### src/rtl/sound_cmd_tx.sv
// Sound command transmitter: buffers main-CPU command bytes in a small FIFO and
// hands them one at a time to the sound-side latch, waiting for an acknowledge.
module sound_cmd_tx #(
    parameter int DEPTH       = 4,
    parameter int ACK_TIMEOUT = 16384
) (
    input  logic       clk,
    input  logic       reset_n,
    input  logic       paused,
    input  logic       cpu_wr,
    input  logic [7:0] cpu_din,
    input  logic       flush,
    input  logic       err_clr,
    output logic       latch_wr,
    output logic [7:0] latch_din,
    input  logic       snd_ack,
    output logic       busy,
    output logic       fifo_full,
    output logic       fifo_empty,
    output logic [4:0] count,
    output logic       overflow,
    output logic       timeout_err
);

    localparam int PW = (DEPTH > 1) ? $clog2(DEPTH) : 1;
    localparam int TW = $clog2(ACK_TIMEOUT) + 1;

    typedef enum logic [1:0] {
        IDLE,
        SEND,
        WAIT_ACK
    } state_t;

    state_t        state_q, state_d;
    logic [PW-1:0] rd_ptr_q, rd_ptr_d;
    logic [PW-1:0] wr_ptr_q, wr_ptr_d;
    logic [4:0]    count_q, count_d;
    logic [TW-1:0] timer_q, timer_d;
    logic [7:0]    latch_din_q, latch_din_d;
    logic          overflow_q, overflow_d;
    logic          timeout_err_q, timeout_err_d;
    logic [7:0]    mem_q [DEPTH];

    logic       push;
    logic       pop;
    logic       ovf_evt;
    logic       to_evt;
    logic [7:0] head;

    assign head = mem_q[rd_ptr_q];

    always_comb begin
        state_d       = state_q;
        rd_ptr_d      = rd_ptr_q;
        wr_ptr_d      = wr_ptr_q;
        count_d       = count_q;
        timer_d       = timer_q;
        latch_din_d   = latch_din_q;
        overflow_d    = overflow_q;
        timeout_err_d = timeout_err_q;
        push          = 1'b0;
        pop           = 1'b0;
        ovf_evt       = 1'b0;
        to_evt        = 1'b0;

        if (flush) begin
            state_d  = IDLE;
            rd_ptr_d = '0;
            wr_ptr_d = '0;
            count_d  = '0;
            timer_d  = '0;
        end else begin
            case (state_q)
                IDLE: begin
                    if ((count_q != 5'd0) && !paused) begin
                        state_d = SEND;
                    end
                end
                SEND: begin
                    pop         = 1'b1;
                    latch_din_d = head;
                    timer_d     = '0;
                    state_d     = WAIT_ACK;
                end
                WAIT_ACK: begin
                    if (snd_ack) begin
                        state_d = IDLE;
                    end else if (!paused) begin
                        timer_d = timer_q + 1'b1;
                        if (timer_d == TW'(ACK_TIMEOUT - 1)) begin
                            to_evt  = 1'b1;
                            state_d = IDLE;
                        end
                    end
                end
                default: state_d = IDLE;
            endcase

            // A pop in the same cycle frees the slot the write lands in.
            if (cpu_wr) begin
                if ((count_q < 5'(DEPTH)) || pop) begin
                    push = 1'b1;
                end else begin
                    ovf_evt = 1'b1;
                end
            end

            if (pop) begin
                rd_ptr_d = rd_ptr_q + 1'b1;
            end
            if (push) begin
                wr_ptr_d = wr_ptr_q + 1'b1;
            end
            count_d = count_q + {4'd0, push} - {4'd0, pop};
        end

        if (err_clr) begin
            overflow_d    = 1'b0;
            timeout_err_d = 1'b0;
        end
        if (ovf_evt) begin
            overflow_d = 1'b1;
        end
        if (to_evt) begin
            timeout_err_d = 1'b1;
        end
    end

    always_ff @(posedge clk or negedge reset_n) begin
        if (!reset_n) begin
            state_q       <= IDLE;
            rd_ptr_q      <= '0;
            wr_ptr_q      <= '0;
            count_q       <= '0;
            timer_q       <= '0;
            latch_din_q   <= '0;
            overflow_q    <= 1'b0;
            timeout_err_q <= 1'b0;
        end else begin
            state_q       <= state_d;
            rd_ptr_q      <= rd_ptr_d;
            wr_ptr_q      <= wr_ptr_d;
            count_q       <= count_d;
            timer_q       <= timer_d;
            latch_din_q   <= latch_din_d;
            overflow_q    <= overflow_d;
            timeout_err_q <= timeout_err_d;
        end
    end

    always_ff @(posedge clk) begin
        if (push) begin
            mem_q[wr_ptr_q] <= cpu_din;
        end
    end

    // The head byte is presented live in the SEND cycle and held afterwards.
    assign latch_wr    = (state_q == SEND) && !flush;
    assign latch_din   = latch_wr ? head : latch_din_q;
    assign busy        = (state_q != IDLE);
    assign fifo_full   = (count_q == 5'(DEPTH));
    assign fifo_empty  = (count_q == 5'd0);
    assign count       = count_q;
    assign overflow    = overflow_q;
    assign timeout_err = timeout_err_q;

endmodule

### config.mk
export PLATFORM = asap7
export DESIGN_NAME = sound_cmd_tx
export DESIGN_NICKNAME = d
export VERILOG_FILES = /design/src/rtl/sound_cmd_tx.sv
export SDC_FILE = /design/constraint.sdc
export NUM_CORES = 1
export LEC_CHECK = 0
export BUFFER_PORTS_ARGS = -buffer_cell BUFx3_ASAP7_75t_R
export CORE_ASPECT_RATIO = 0.75
export CORE_UTILIZATION = 45
export CORNER = BC
export CTS_BUF_LIST = BUFx8_ASAP7_75t_R
export DETAILED_ROUTE_END_ITERATION = 10
export MAX_ROUTING_LAYER = M5
export PLACE_DENSITY = 0.69
export SYNTH_ARGS = -nofsm -noshare
export SYNTH_HDL_FRONTEND = slang
export SYNTH_SLANG_ARGS = --single-unit
### constraint.sdc
# times in ps, capacitances in fF
create_clock -name clk -period 230 [get_ports clk]
set_input_delay 11.5 -clock clk [delete_from_list [all_inputs] [get_ports clk]]
set_output_delay 11.5 -clock clk [all_outputs]
set_load 5 [all_outputs]
==> flow_summary.json, run 1 <==
{
  "max-slew-margin-rel": 0.601,
  "period_needed_ps": 227,
  "r2r-start": "state_q[0]",
  "status": "finished clean",
  "hold_class": "primary input to register",
  "ys_async_sr_fraction": 0.529,
  "postSynthAreaPerCell_sq_um": 0.139,
  "place_ws_ps": 5.61,
  "powerDensity_nw_per_um2": 33700,
  "stdcell_area_sq_um": 60.5,
  "antenna_cells": 0,
  "nets": 485,
  "route.detailed.drc": 0,
  "gr-total-overflow": 0,
  "syn-instance-count": 357,
  "wirelength_microns": 898,
  "leakagePower_nw": 34.3,
  "instances_no_fill": 540,
  "fin_skew_ps": 2.47,
  "yosys-top-cells-count": "52 x AO21x1, 43 x INVx1, 40 x NOR2x1, 36 x DFFASRHQNx1, 32 x DFFHQNx1",
  "portBuffers": 33,
  "min_to": "state_q[0]",
  "core-area_sq_um": 108,
  "firstDrtPassIters": 3,
  "ys.flop_type": "DFFASRHQNx1",
  "synth_seq_area_share": 0.462,
  "synth_top_area_share": 0.274,
  "yosysUniqueCellTypes": 36,
  "min_path_cells": 4,
  "vias": 3468,
  "hold_slack_ps": 5.33,
  "rrSetupSlack_ps": 3,
  "cts_tree": "done",
  "grt_max_degree": 37,
  "grt_pass1_wl_mm": 1.47,
  "synth_top_cell_by_area": "DFFASRHQNx1",
  "post-route-period-util": 0.989,
  "die_h_microns": 11.1,
  "max_freq_ghz": 4.40,
  "grtUsageTotal": 0.0968,
  "arrival_ps": 254,
  "maxSlewViolCount": 0,
  "cts_max_path_buffers": 2,
  "filler_cell_count": 557,
  "r2r_end": "count[4]",
  "setup_viol": 0,
  "max-vdd-ir-drop_mv": 6.02,
  "place_inst": 493,
  "grt_pass1_vias": 3192,
  "post_drt_via_cell_ratio": 6.42,
  "cts.root.buffer_cell": "BUFx8",
  "finalHoldViolCount": 0,
  "fin_ws_ps": 2.58,
  "die_area_sq_um": 157,
  "rsz0062_at_grt": "yes",
  "numCtsBuffers": 9,
  "clock_latency_ps": 41,
  "fin_util": 0.562,
  "post-dp-hpwl_microns": 621,
  "synthToLayoutAreaGrowth_pct": 21.7,
  "rows": 33,
  "synth_area_sq_um": 49.8,
  "cts.reportedPaths.clkPinSlew_ps": 12,
  "htree_levels": 3,
  "place.gp.congestion": 0.573,
  "cap_violations": 0,
  "tightest_slew_ps": 128,
  "synth_most_common_cell": "AO21x1",
  "drt_iter0_markers": 94,
  "start_util": 0.462,
  "numClockSinks": 68,
  "postRouteAntennaNets": 0,
  "rr_worst_depth": 10,
  "die_w_microns": 14.1,
  "drive_gt1_frac": 0.359,
  "crit_required_ps": 257,
  "wl_per_cell_microns": 1.66,
  "num_io_pins": 34,
  "yosysWarnings": 1,
  "yosys-top-cells-area": "DFFASRHQNx1 27%, DFFHQNx1 19%, AO21x1 9.1%, NOR2x1 7.0%, OA211x2 4.7%",
  "critPathKind": "register to register",
  "cp_max_fo": 3,
  "placed_area_sq_um": 56.1,
  "hold_start": "flush",
  "critPathLaunchType": "register",
  "endpoint_kind": "register",
  "synth-seq-cells": 68
}
==> cell type report <==
cell class	instances	area [sq um]	share of cell area
sequential	68	23.0	0.380
multi-input combinational	226	23.0	0.381
tie	36	1.57	0.0260
timing repair inverter	1	0.0583	0.000963
inverter	45	2.03	0.0335
tap	66	1.92	0.0318
clock buffer	9	1.57	0.0260
clock inverter	7	0.510	0.00843
timing repair buffer	82	6.85	0.113
==> routing by layer <==
layer / vias to the layer above / track usage / wire [microns]
M7: - / - / 0
M6: 0 / - / 0
M3: 139 / 0.134 / 405
M5: 0 / 0.0266 / 28
M1: 1388 / - / -
M4: 32 / 0.0250 / 62
M2: 1909 / 0.181 / 402
==> report_power, final <==
| group | internal [mW] | switching [mW] | total [mW] | leakage [nW] |
|---|---|---|---|---|
| Sequential | 0.653 | 0.116 | 0.769 | 8.55 |
| Clock | 0.191 | 0.179 | 0.370 | 1.71 |
| Combinational | 0.481 | 0.420 | 0.902 | 24.1 |
| Total | 1.32 | 0.715 | 2.04 | 34.3 |
==> stage by stage <==
stage | total power, mW | TNS (ps)
6_report | 2.04 | 0
5_1_grt | 2.11 | -3.36
4_1_cts | 2.05 | 0
3_5_place_dp | 1.67 | 0
3_3_place_gp | 1.66 | 0
2_1_floorplan | 1.49 | -10.6
==> how the worst max path moves through the flow <==
| stage | endpoint | start | slack [ps] | cells past startpoint |
|---|---|---|---|---|
| 4_1_cts | latch_din[5] | state_q[1] | 2 | 7 |
| 5_1_grt | count[4] | state_q[0] | -3 | 10 |
| 3_5_place_dp | count[4] | state_q[0] | 6 | 10 |
| 3_3_place_gp | count[4] | state_q[0] | 10 | 10 |
| 2_1_floorplan | count[4] | state_q[1] | -11 | 10 |
| 6_report | count[4] | state_q[0] | 3 | 10 |
==> cells in the final DEF (no fill, tap or decap) <==
cell          n
OAI22x1       1
OAI21x1       6
OR2x2         2
BUFx3        55
AO21x2        1
BUFx2        26
INVx1        41
OR3x1         6
DFFASRHQNx1  36
AND5x1        3
XOR2x2        1
XNOR2x2       9
OR2x4         2
NAND2x1      14
NOR3x1        2
AOI21x1      10
AND4x1        4
OR4x2         3
OA21x2        5
NOR2x1       40
DFFHQNx1     32
TIEHIx1      36
BUFx6f        1
INVx4         2
INVx2         7
OR4x1         6
OR5x1         3
AND2x2       20
INVx3         3
FAx1          1
AND3x1        7
XNOR2x1       1
OA211x2      20
OR3x2         2
BUFx8         9
AO32x1        3
AO21x1       52
AND5x2        2
==> cell families after synthesis <==
kind of cell               Yosys count  synth area share
and+or+nand+nor                    116             0.225
AOI/OAI and AO/OA                   98             0.198
DFF                                 68             0.462
buffers and inverters               62            0.0747
xor gates and xnor gates            11            0.0357
adders and majority gates            1           0.00410
other                                1          0.000879
==> critical path: stages (launching register included) <==
cell	delay (ps)
DFFASRHQNx1	49
INVx2	9
AND2x2	18
OA21x2	20
NOR2x1	10
FAx1	25
AND4x1	26
INVx1	6
AND2x2	14
XNOR2x2	19
AND2x2	14
==> sequential cells by signal, indices dropped and copies added (netlist names) <==
| signal | cells |
|---|---|
| timeout_err | 1 |
| overflow | 1 |
| latch_din_q | 8 |
| wr_ptr_q | 2 |
| count | 5 |
| rd_ptr_q | 2 |
| state_q | 2 |
| mem_q | 32 |
| timer_q | 15 |
==> timing repair <==
action                                  4_1_cts  5_1_grt
hold buffers                                 26        0
endpoints found under the setup margin        5        9
setup buffers                                 3        1
gates resized for setup                       1        2
pin swaps                                     0        0
gates cloned                                  0        1
endpoints found under the hold margin        73        0
No activity file was read; power rests on OpenSTA's default activity.
==> run 2: changes to the inputs <==
--- a/config.mk
+++ b/config.mk
@@ -5,6 +5,7 @@
 export SDC_FILE = /design/constraint.sdc
 export NUM_CORES = 1
 export LEC_CHECK = 0
+export ABC_AREA = 1
 export BUFFER_PORTS_ARGS = -buffer_cell BUFx3_ASAP7_75t_R
 export CORE_ASPECT_RATIO = 0.75
 export CORE_UTILIZATION = 45
==> flow_summary.json, run 2 <==
{
  "finalSetupTns_ps": -1.51,
  "m2_length_microns": 397,
  "max-slew-margin-rel": 0.602,
  "multi_input_area_sq_um": 24.8,
  "postRouteAntennaNets": 0,
  "postSynthAreaPerCell_sq_um": 0.139,
  "max_freq_ghz": 4.32,
  "clock_latency_ps": 40,
  "top_regs": "mem_q: 32 flops, timer_q: 15 flops, latch_din_q: 8 flops",
  "combPwrFrac": 0.449,
  "arrival_ps": 259,
  "num_io_pins": 34,
  "yosys-top-cells-count": "74 x AO21x1, 48 x NOR2x1, 44 x INVx1, 36 x DFFASRHQNx1, 32 x DFFHQNx1",
  "yosys-top-cells-area": "DFFASRHQNx1 26%, DFFHQNx1 18%, AO21x1 12%, NOR2x1 8.0%, INVx1 3.7%",
  "grt.m3_usage": 0.150,
  "switching_power_mw": 0.719,
  "crit_required_ps": 258,
  "die_h_microns": 11.4,
  "intPower_mw": 1.30,
  "largest_reg_flops": 32,
  "grtUsageTotal": 0.100,
  "period_needed_ps": 232,
  "place.gp.congestion": 0.579,
  "synth_seq_area_share": 0.438,
  "yosysWarnings": 1,
  "routed-wl-m3_microns": 446,
  "cts.root.buffer_cell": "BUFx8",
  "post-route-period-util": 1.01,
  "min_path_cells": 3,
  "regMostFlops": "mem_q",
  "htree_levels": 3,
  "leakagePower_nw": 33.8,
  "setup_viol": 1,
  "top_usage_layer": "M2",
  "cp_max_fo": 2,
  "numClockSinks": 68,
  "max-vdd-ir-drop_mv": 7.76,
  "post-dp-hpwl_microns": 684,
  "power_mw": 2.02,
  "nets": 507,
  "rrSetupSlack_ps": -2,
  "cts.reportedPaths.clkPinSlew_ps": 12,
  "hold_class": "primary input to register",
  "route.detailed.drc": 0,
  "rr_worst_depth": 11,
  "ys_async_sr_fraction": 0.529,
  "firstDrtPassIters": 3,
  "critPathKind": "register to register",
  "clkPwrFrac": 0.174,
  "synth-seq-cells": 68,
  "rsz0062_at_grt": "yes",
  "synth_top_area_share": 0.260,
  "synthToLayoutAreaGrowth_pct": 18.9,
  "post_drt_via_cell_ratio": 6.38,
  "r2r_end": "count[4]",
  "die_w_microns": 14.5,
  "drt_iter0_markers": 39,
  "grt_pass1_wl_mm": 1.61,
  "rows": 34,
  "ys.flop_type": "DFFASRHQNx1",
  "layout_commonest_cell": "AO21x1",
  "dr_wl_m4_microns": 93,
  "violations": "negative setup slack",
  "synth_area_sq_um": 52.5,
  "m2_usage": 0.180,
  "numCtsBuffers": 9,
  "filler_cell_count": 574,
  "wirelength_microns": 959,
  "vias": 3596,
  "cts_max_path_buffers": 2,
  "hold_slack_ps": 1.66,
  "gr-total-overflow": 0,
  "cp-endpoint": "count[4]",
  "endpoint_kind": "register",
  "yosysUniqueCellTypes": 38,
  "core-area_sq_um": 114,
  "synth_top_cell_by_area": "DFFASRHQNx1",
  "regArea_sq_um": 23.0,
  "fin_ws_ps": -1.51,
  "status": "complete, but fails checks",
  "maxSlewViolCount": 0,
  "start_util": 0.461,
  "antenna_cells": 0,
  "grt_max_degree": 37,
  "r2r-start": "count[4]",
  "drive_gt1_frac": 0.313,
  "grt_pass1_vias": 3398,
  "cts_tree": "done",
  "powerDensity_nw_per_um2": 32300,
  "grtUsagem4": 0.0264,
  "p_seq_frac": 0.377,
  "critPathLaunchType": "register",
  "syn-instance-count": 379,
  "finalHoldViolCount": 0,
  "final_cell_mix": "74 x AO21x1, 56 x BUFx3, 47 x NOR2x1",
  "synth_most_common_cell": "AO21x1",
  "swShare": 0.357,
  "fin_skew_ps": 2.61,
  "cp-startpoint": "count[4]",
  "cap_violations": 0,
  "tightest_slew_ps": 127,
  "portBuffers": 33,
  "die_area_sq_um": 164,
  "wl_per_cell_microns": 1.70
}
[run 2: cell count changes in the layout (fill, tap and decap cells not counted), sizes merged, moves of 7 or more]
cell | before | now
AND2 | 20 | 11
OA211 | 20 | 3
NOR2 | 40 | 54
AO21 | 53 | 83
OR4 | 9 | 0
AO32 | 3 | 11
XNOR2 | 10 | 1
AND3 | 7 | 14
OR3 | 8 | 1
[run 2: per-stage QoR]
stage	worst slack, ps	std cells	area, sq um	util
4_1_cts	-1.35	564	62.4	0.547
3_5_place_dp	-3.55	521	58.4	0.512
5_1_grt	-8.42	564	62.4	0.548
2_1_floorplan	-20.9	414	54.1	-
3_3_place_gp	0.779	521	58.4	0.512
6_report	-1.51	564	62.4	0.548
[run 2: how the worst min path moves through the flow]
stage / endpoint / slack [ps] / startpoint
floorplan: count[0] / -5 / reset_n
global placement: timeout_err / 19 / err_clr
detailed placement: timeout_err / 19 / err_clr
CTS: mem_q[2][7] / 1 / cpu_din[7]
global route: mem_q[2][7] / 1 / cpu_din[7]
finish: mem_q[2][7] / 2 / cpu_din[7]
[run 2: logic make-up after synthesis]
family,Yosys count,synth area share
AO/OA/AOI/OAI,121,0.224
AND/OR/NAND/NOR,114,0.218
flip-flops,68,0.438
buffers and inverters,66,0.0916
XOR/XNOR,8,0.0247
adder cells (fa/ha/maj),1,0.00389
other,1,0.000833
[run 2: repair_timing]
action                                 4_1_cts  5_1_grt
pin swaps                                    2        0
hold buffers                                26        0
setup buffers                                1        0
setup endpoints to repair                    1       10
resized for setup                            0        4
endpoints found under the hold margin       72        0
[run 2: routing by layer]
layer,share of wire,up-vias
M7,0,-
M6,0,0
M5,0.023,0
M4,0.097,23
M3,0.47,199
M2,0.41,1937
M1,-,1437
[run 2: power groups by stage]
stage          Sequential (mW)  Clock (mW)  Combinational, mW
2_1_floorplan            0.776           0              0.694
3_3_place_gp             0.769           0              0.883
3_5_place_dp             0.771           0              0.889
4_1_cts                  0.760       0.356              0.906
5_1_grt                  0.769       0.370              0.944
6_report                 0.761       0.351              0.904
[run 2: layout make-up]
| class | instances | share of cell area |
|---|---|---|
| clock buffer | 9 | 0.0252 |
| inverter | 50 | 0.0381 |
| tap | 68 | 0.0318 |
| multi-input combinational | 244 | 0.396 |
| tie | 36 | 0.0252 |
| timing repair buffer | 82 | 0.109 |
| sequential | 68 | 0.368 |
| clock inverter | 7 | 0.00654 |
[run 2: critical path: stages (launching register included)]
cell and delay (ps):
DFFASRHQNx1 44, AND3x4 25, INVx2 5, AO21x2 17, XOR2x2 23, NOR2x2 10
FAx1 17, OR2x2 21, OA21x2 18, NAND2x1 8, AND2x2 15, OA21x2 15
==> run 3: changes to the inputs <==
--- a/config.mk
+++ b/config.mk
@@ -12,6 +12,7 @@
 export CORNER = BC
 export CTS_BUF_LIST = BUFx8_ASAP7_75t_R
 export DETAILED_ROUTE_END_ITERATION = 10
+export HOLD_SLACK_MARGIN = 6.0
 export MAX_ROUTING_LAYER = M5
 export PLACE_DENSITY = 0.69
 export SYNTH_ARGS = -nofsm -noshare
==> flow_summary.json, run 3 (synthesized netlist as in run 2, its figures left out) <==
{
  "numClockSinks": 68,
  "cts_max_path_buffers": 2,
  "combPwrFrac": 0.449,
  "p_seq_frac": 0.377,
  "tightest_slew_ps": 125,
  "nets": 508,
  "hold_start": "flush",
  "post-route-period-util": 1.01,
  "vias": 3583,
  "max-vdd-ir-drop_mv": 7.76,
  "core-area_sq_um": 114,
  "clock_latency_ps": 40,
  "die_h_microns": 11.4,
  "antenna_cells": 0,
  "htree_levels": 3,
  "fin_skew_ps": 2.54,
  "post-dp-hpwl_microns": 684,
  "grt_pass1_wl_mm": 1.61,
  "finalHoldViolCount": 0,
  "setup_viol": 1,
  "maxSlewViolCount": 0,
  "grtUsageTotal": 0.101,
  "violations": "negative setup slack",
  "gr-total-overflow": 0,
  "rows": 34,
  "start_util": 0.461,
  "die_area_sq_um": 164,
  "status": "complete, but fails checks",
  "cts.root.buffer_cell": "BUFx8",
  "post_drt_via_cell_ratio": 6.34,
  "drive_gt1_frac": 0.314,
  "firstDrtPassIters": 4,
  "powerDensity_nw_per_um2": 32300,
  "die_w_microns": 14.5,
  "endpoint_kind": "register",
  "r2r-start": "count[4]",
  "num_io_pins": 34,
  "rrSetupSlack_ps": -2,
  "cp_max_fo": 2,
  "route.detailed.drc": 0,
  "wirelength_microns": 962,
  "max_freq_ghz": 4.32,
  "filler_cell_count": 573,
  "numCtsBuffers": 9,
  "arrival_ps": 259,
  "cts_tree": "done",
  "postRouteAntennaNets": 0,
  "portBuffers": 33,
  "fin_ws_ps": -1.66,
  "synthToLayoutAreaGrowth_pct": 19.0,
  "final_cell_mix": "74 x AO21x1, 56 x BUFx3, 47 x NOR2x1",
  "leakagePower_nw": 33.8,
  "crit_required_ps": 258,
  "period_needed_ps": 232,
  "hold_class": "primary input to register",
  "drt_iter0_markers": 46,
  "cts.reportedPaths.clkPinSlew_ps": 11,
  "largest_reg_flops": 32,
  "rsz0062_at_grt": "yes",
  "max-slew-margin-rel": 0.611,
  "switching_power_mw": 0.720,
  "wl_per_cell_microns": 1.70,
  "grt_max_degree": 37,
  "power_mw": 2.02,
  "critPathLaunchType": "register",
  "intPower_mw": 1.30,
  "swShare": 0.357,
  "place.gp.congestion": 0.579,
  "finalSetupTns_ps": -1.66,
  "cap_violations": 0,
  "grt_pass1_vias": 3393,
  "clkPwrFrac": 0.174,
  "regMostFlops": "mem_q",
  "critPathKind": "register to register",
  "cp-startpoint": "count[4]",
  "top_regs": "mem_q: 32 flops, timer_q: 15 flops, latch_din_q: 8 flops",
  "layout_commonest_cell": "AO21x1"
}
[run 3: area by class of cell]
| type | instances | area, sq um | share of cell area |
|---|---|---|---|
| Timing Repair Buffer | 83 | 6.87 | 0.110 |
| Tap cell | 68 | 1.98 | 0.0317 |
| Tie cell | 36 | 1.57 | 0.0252 |
| Sequential cell | 68 | 23.0 | 0.368 |
| Clock inverter | 7 | 0.408 | 0.00653 |
| Clock buffer | 9 | 1.57 | 0.0252 |
| Multi-Input combinational cell | 244 | 24.8 | 0.396 |
| Inverter | 50 | 2.38 | 0.0380 |
[run 3: worst max-delay path, stage by stage (launching register included)]
cell         delay (ps)
DFFASRHQNx1          44
AND3x4               25
INVx2                 5
AO21x2               17
XOR2x2               23
NOR2x2               10
FAx1                 17
OR2x2                21
OA21x2               18
NAND2x1               8
AND2x2               15
OA21x2               15
[run 3: timing repair]
item / CTS / global route
hold endpoints to repair: 77 / 0
resized for setup: 0 / 4
hold buffers: 27 / 0
setup buffers: 1 / 0
pin swaps: 2 / 0
endpoints found under the setup margin: 1 / 10
[run 3: path summary, 6_finish.rpt]
check / to / cells after the start
min in group asynchronous: timer_q[8] / 3
max in group asynchronous: latch_din_q[3] / 3
max: count[4] / 11
min reg2reg: latch_din_q[3] / 1
min: count[1] / 4
max reg2reg: count[4] / 11
[run 3: metal layers]
metal / track usage / wire (microns)
M6: - / 0
M2: 0.180 / 393
M3: 0.150 / 451
M7: - / 0
M4: 0.0264 / 95
M5: 0.0204 / 22
[run 3: through the flow]
stage	setup WS (ps)	utilization	std cells	cell area [sq um]	hold slack (ps)
after floorplan	-20.9	-	414	54.1	-5.40
after global placement	0.779	0.512	521	58.4	19.2
after detailed placement	-3.55	0.512	521	58.4	19.2
after CTS	-1.35	0.548	565	62.5	8.92
after global routing	-8.42	0.548	565	62.5	10.5
final	-1.66	0.548	565	62.5	10.2
[run 3: power by group through the flow]
| stage | Combinational (mW) | Clock (mW) | Sequential, mW |
|---|---|---|---|
| finish | 0.905 | 0.351 | 0.761 |
| detailed placement | 0.889 | 0 | 0.771 |
| global placement | 0.883 | 0 | 0.769 |
| global route | 0.944 | 0.370 | 0.769 |
| CTS | 0.907 | 0.356 | 0.760 |
| floorplan | 0.694 | 0 | 0.776 |
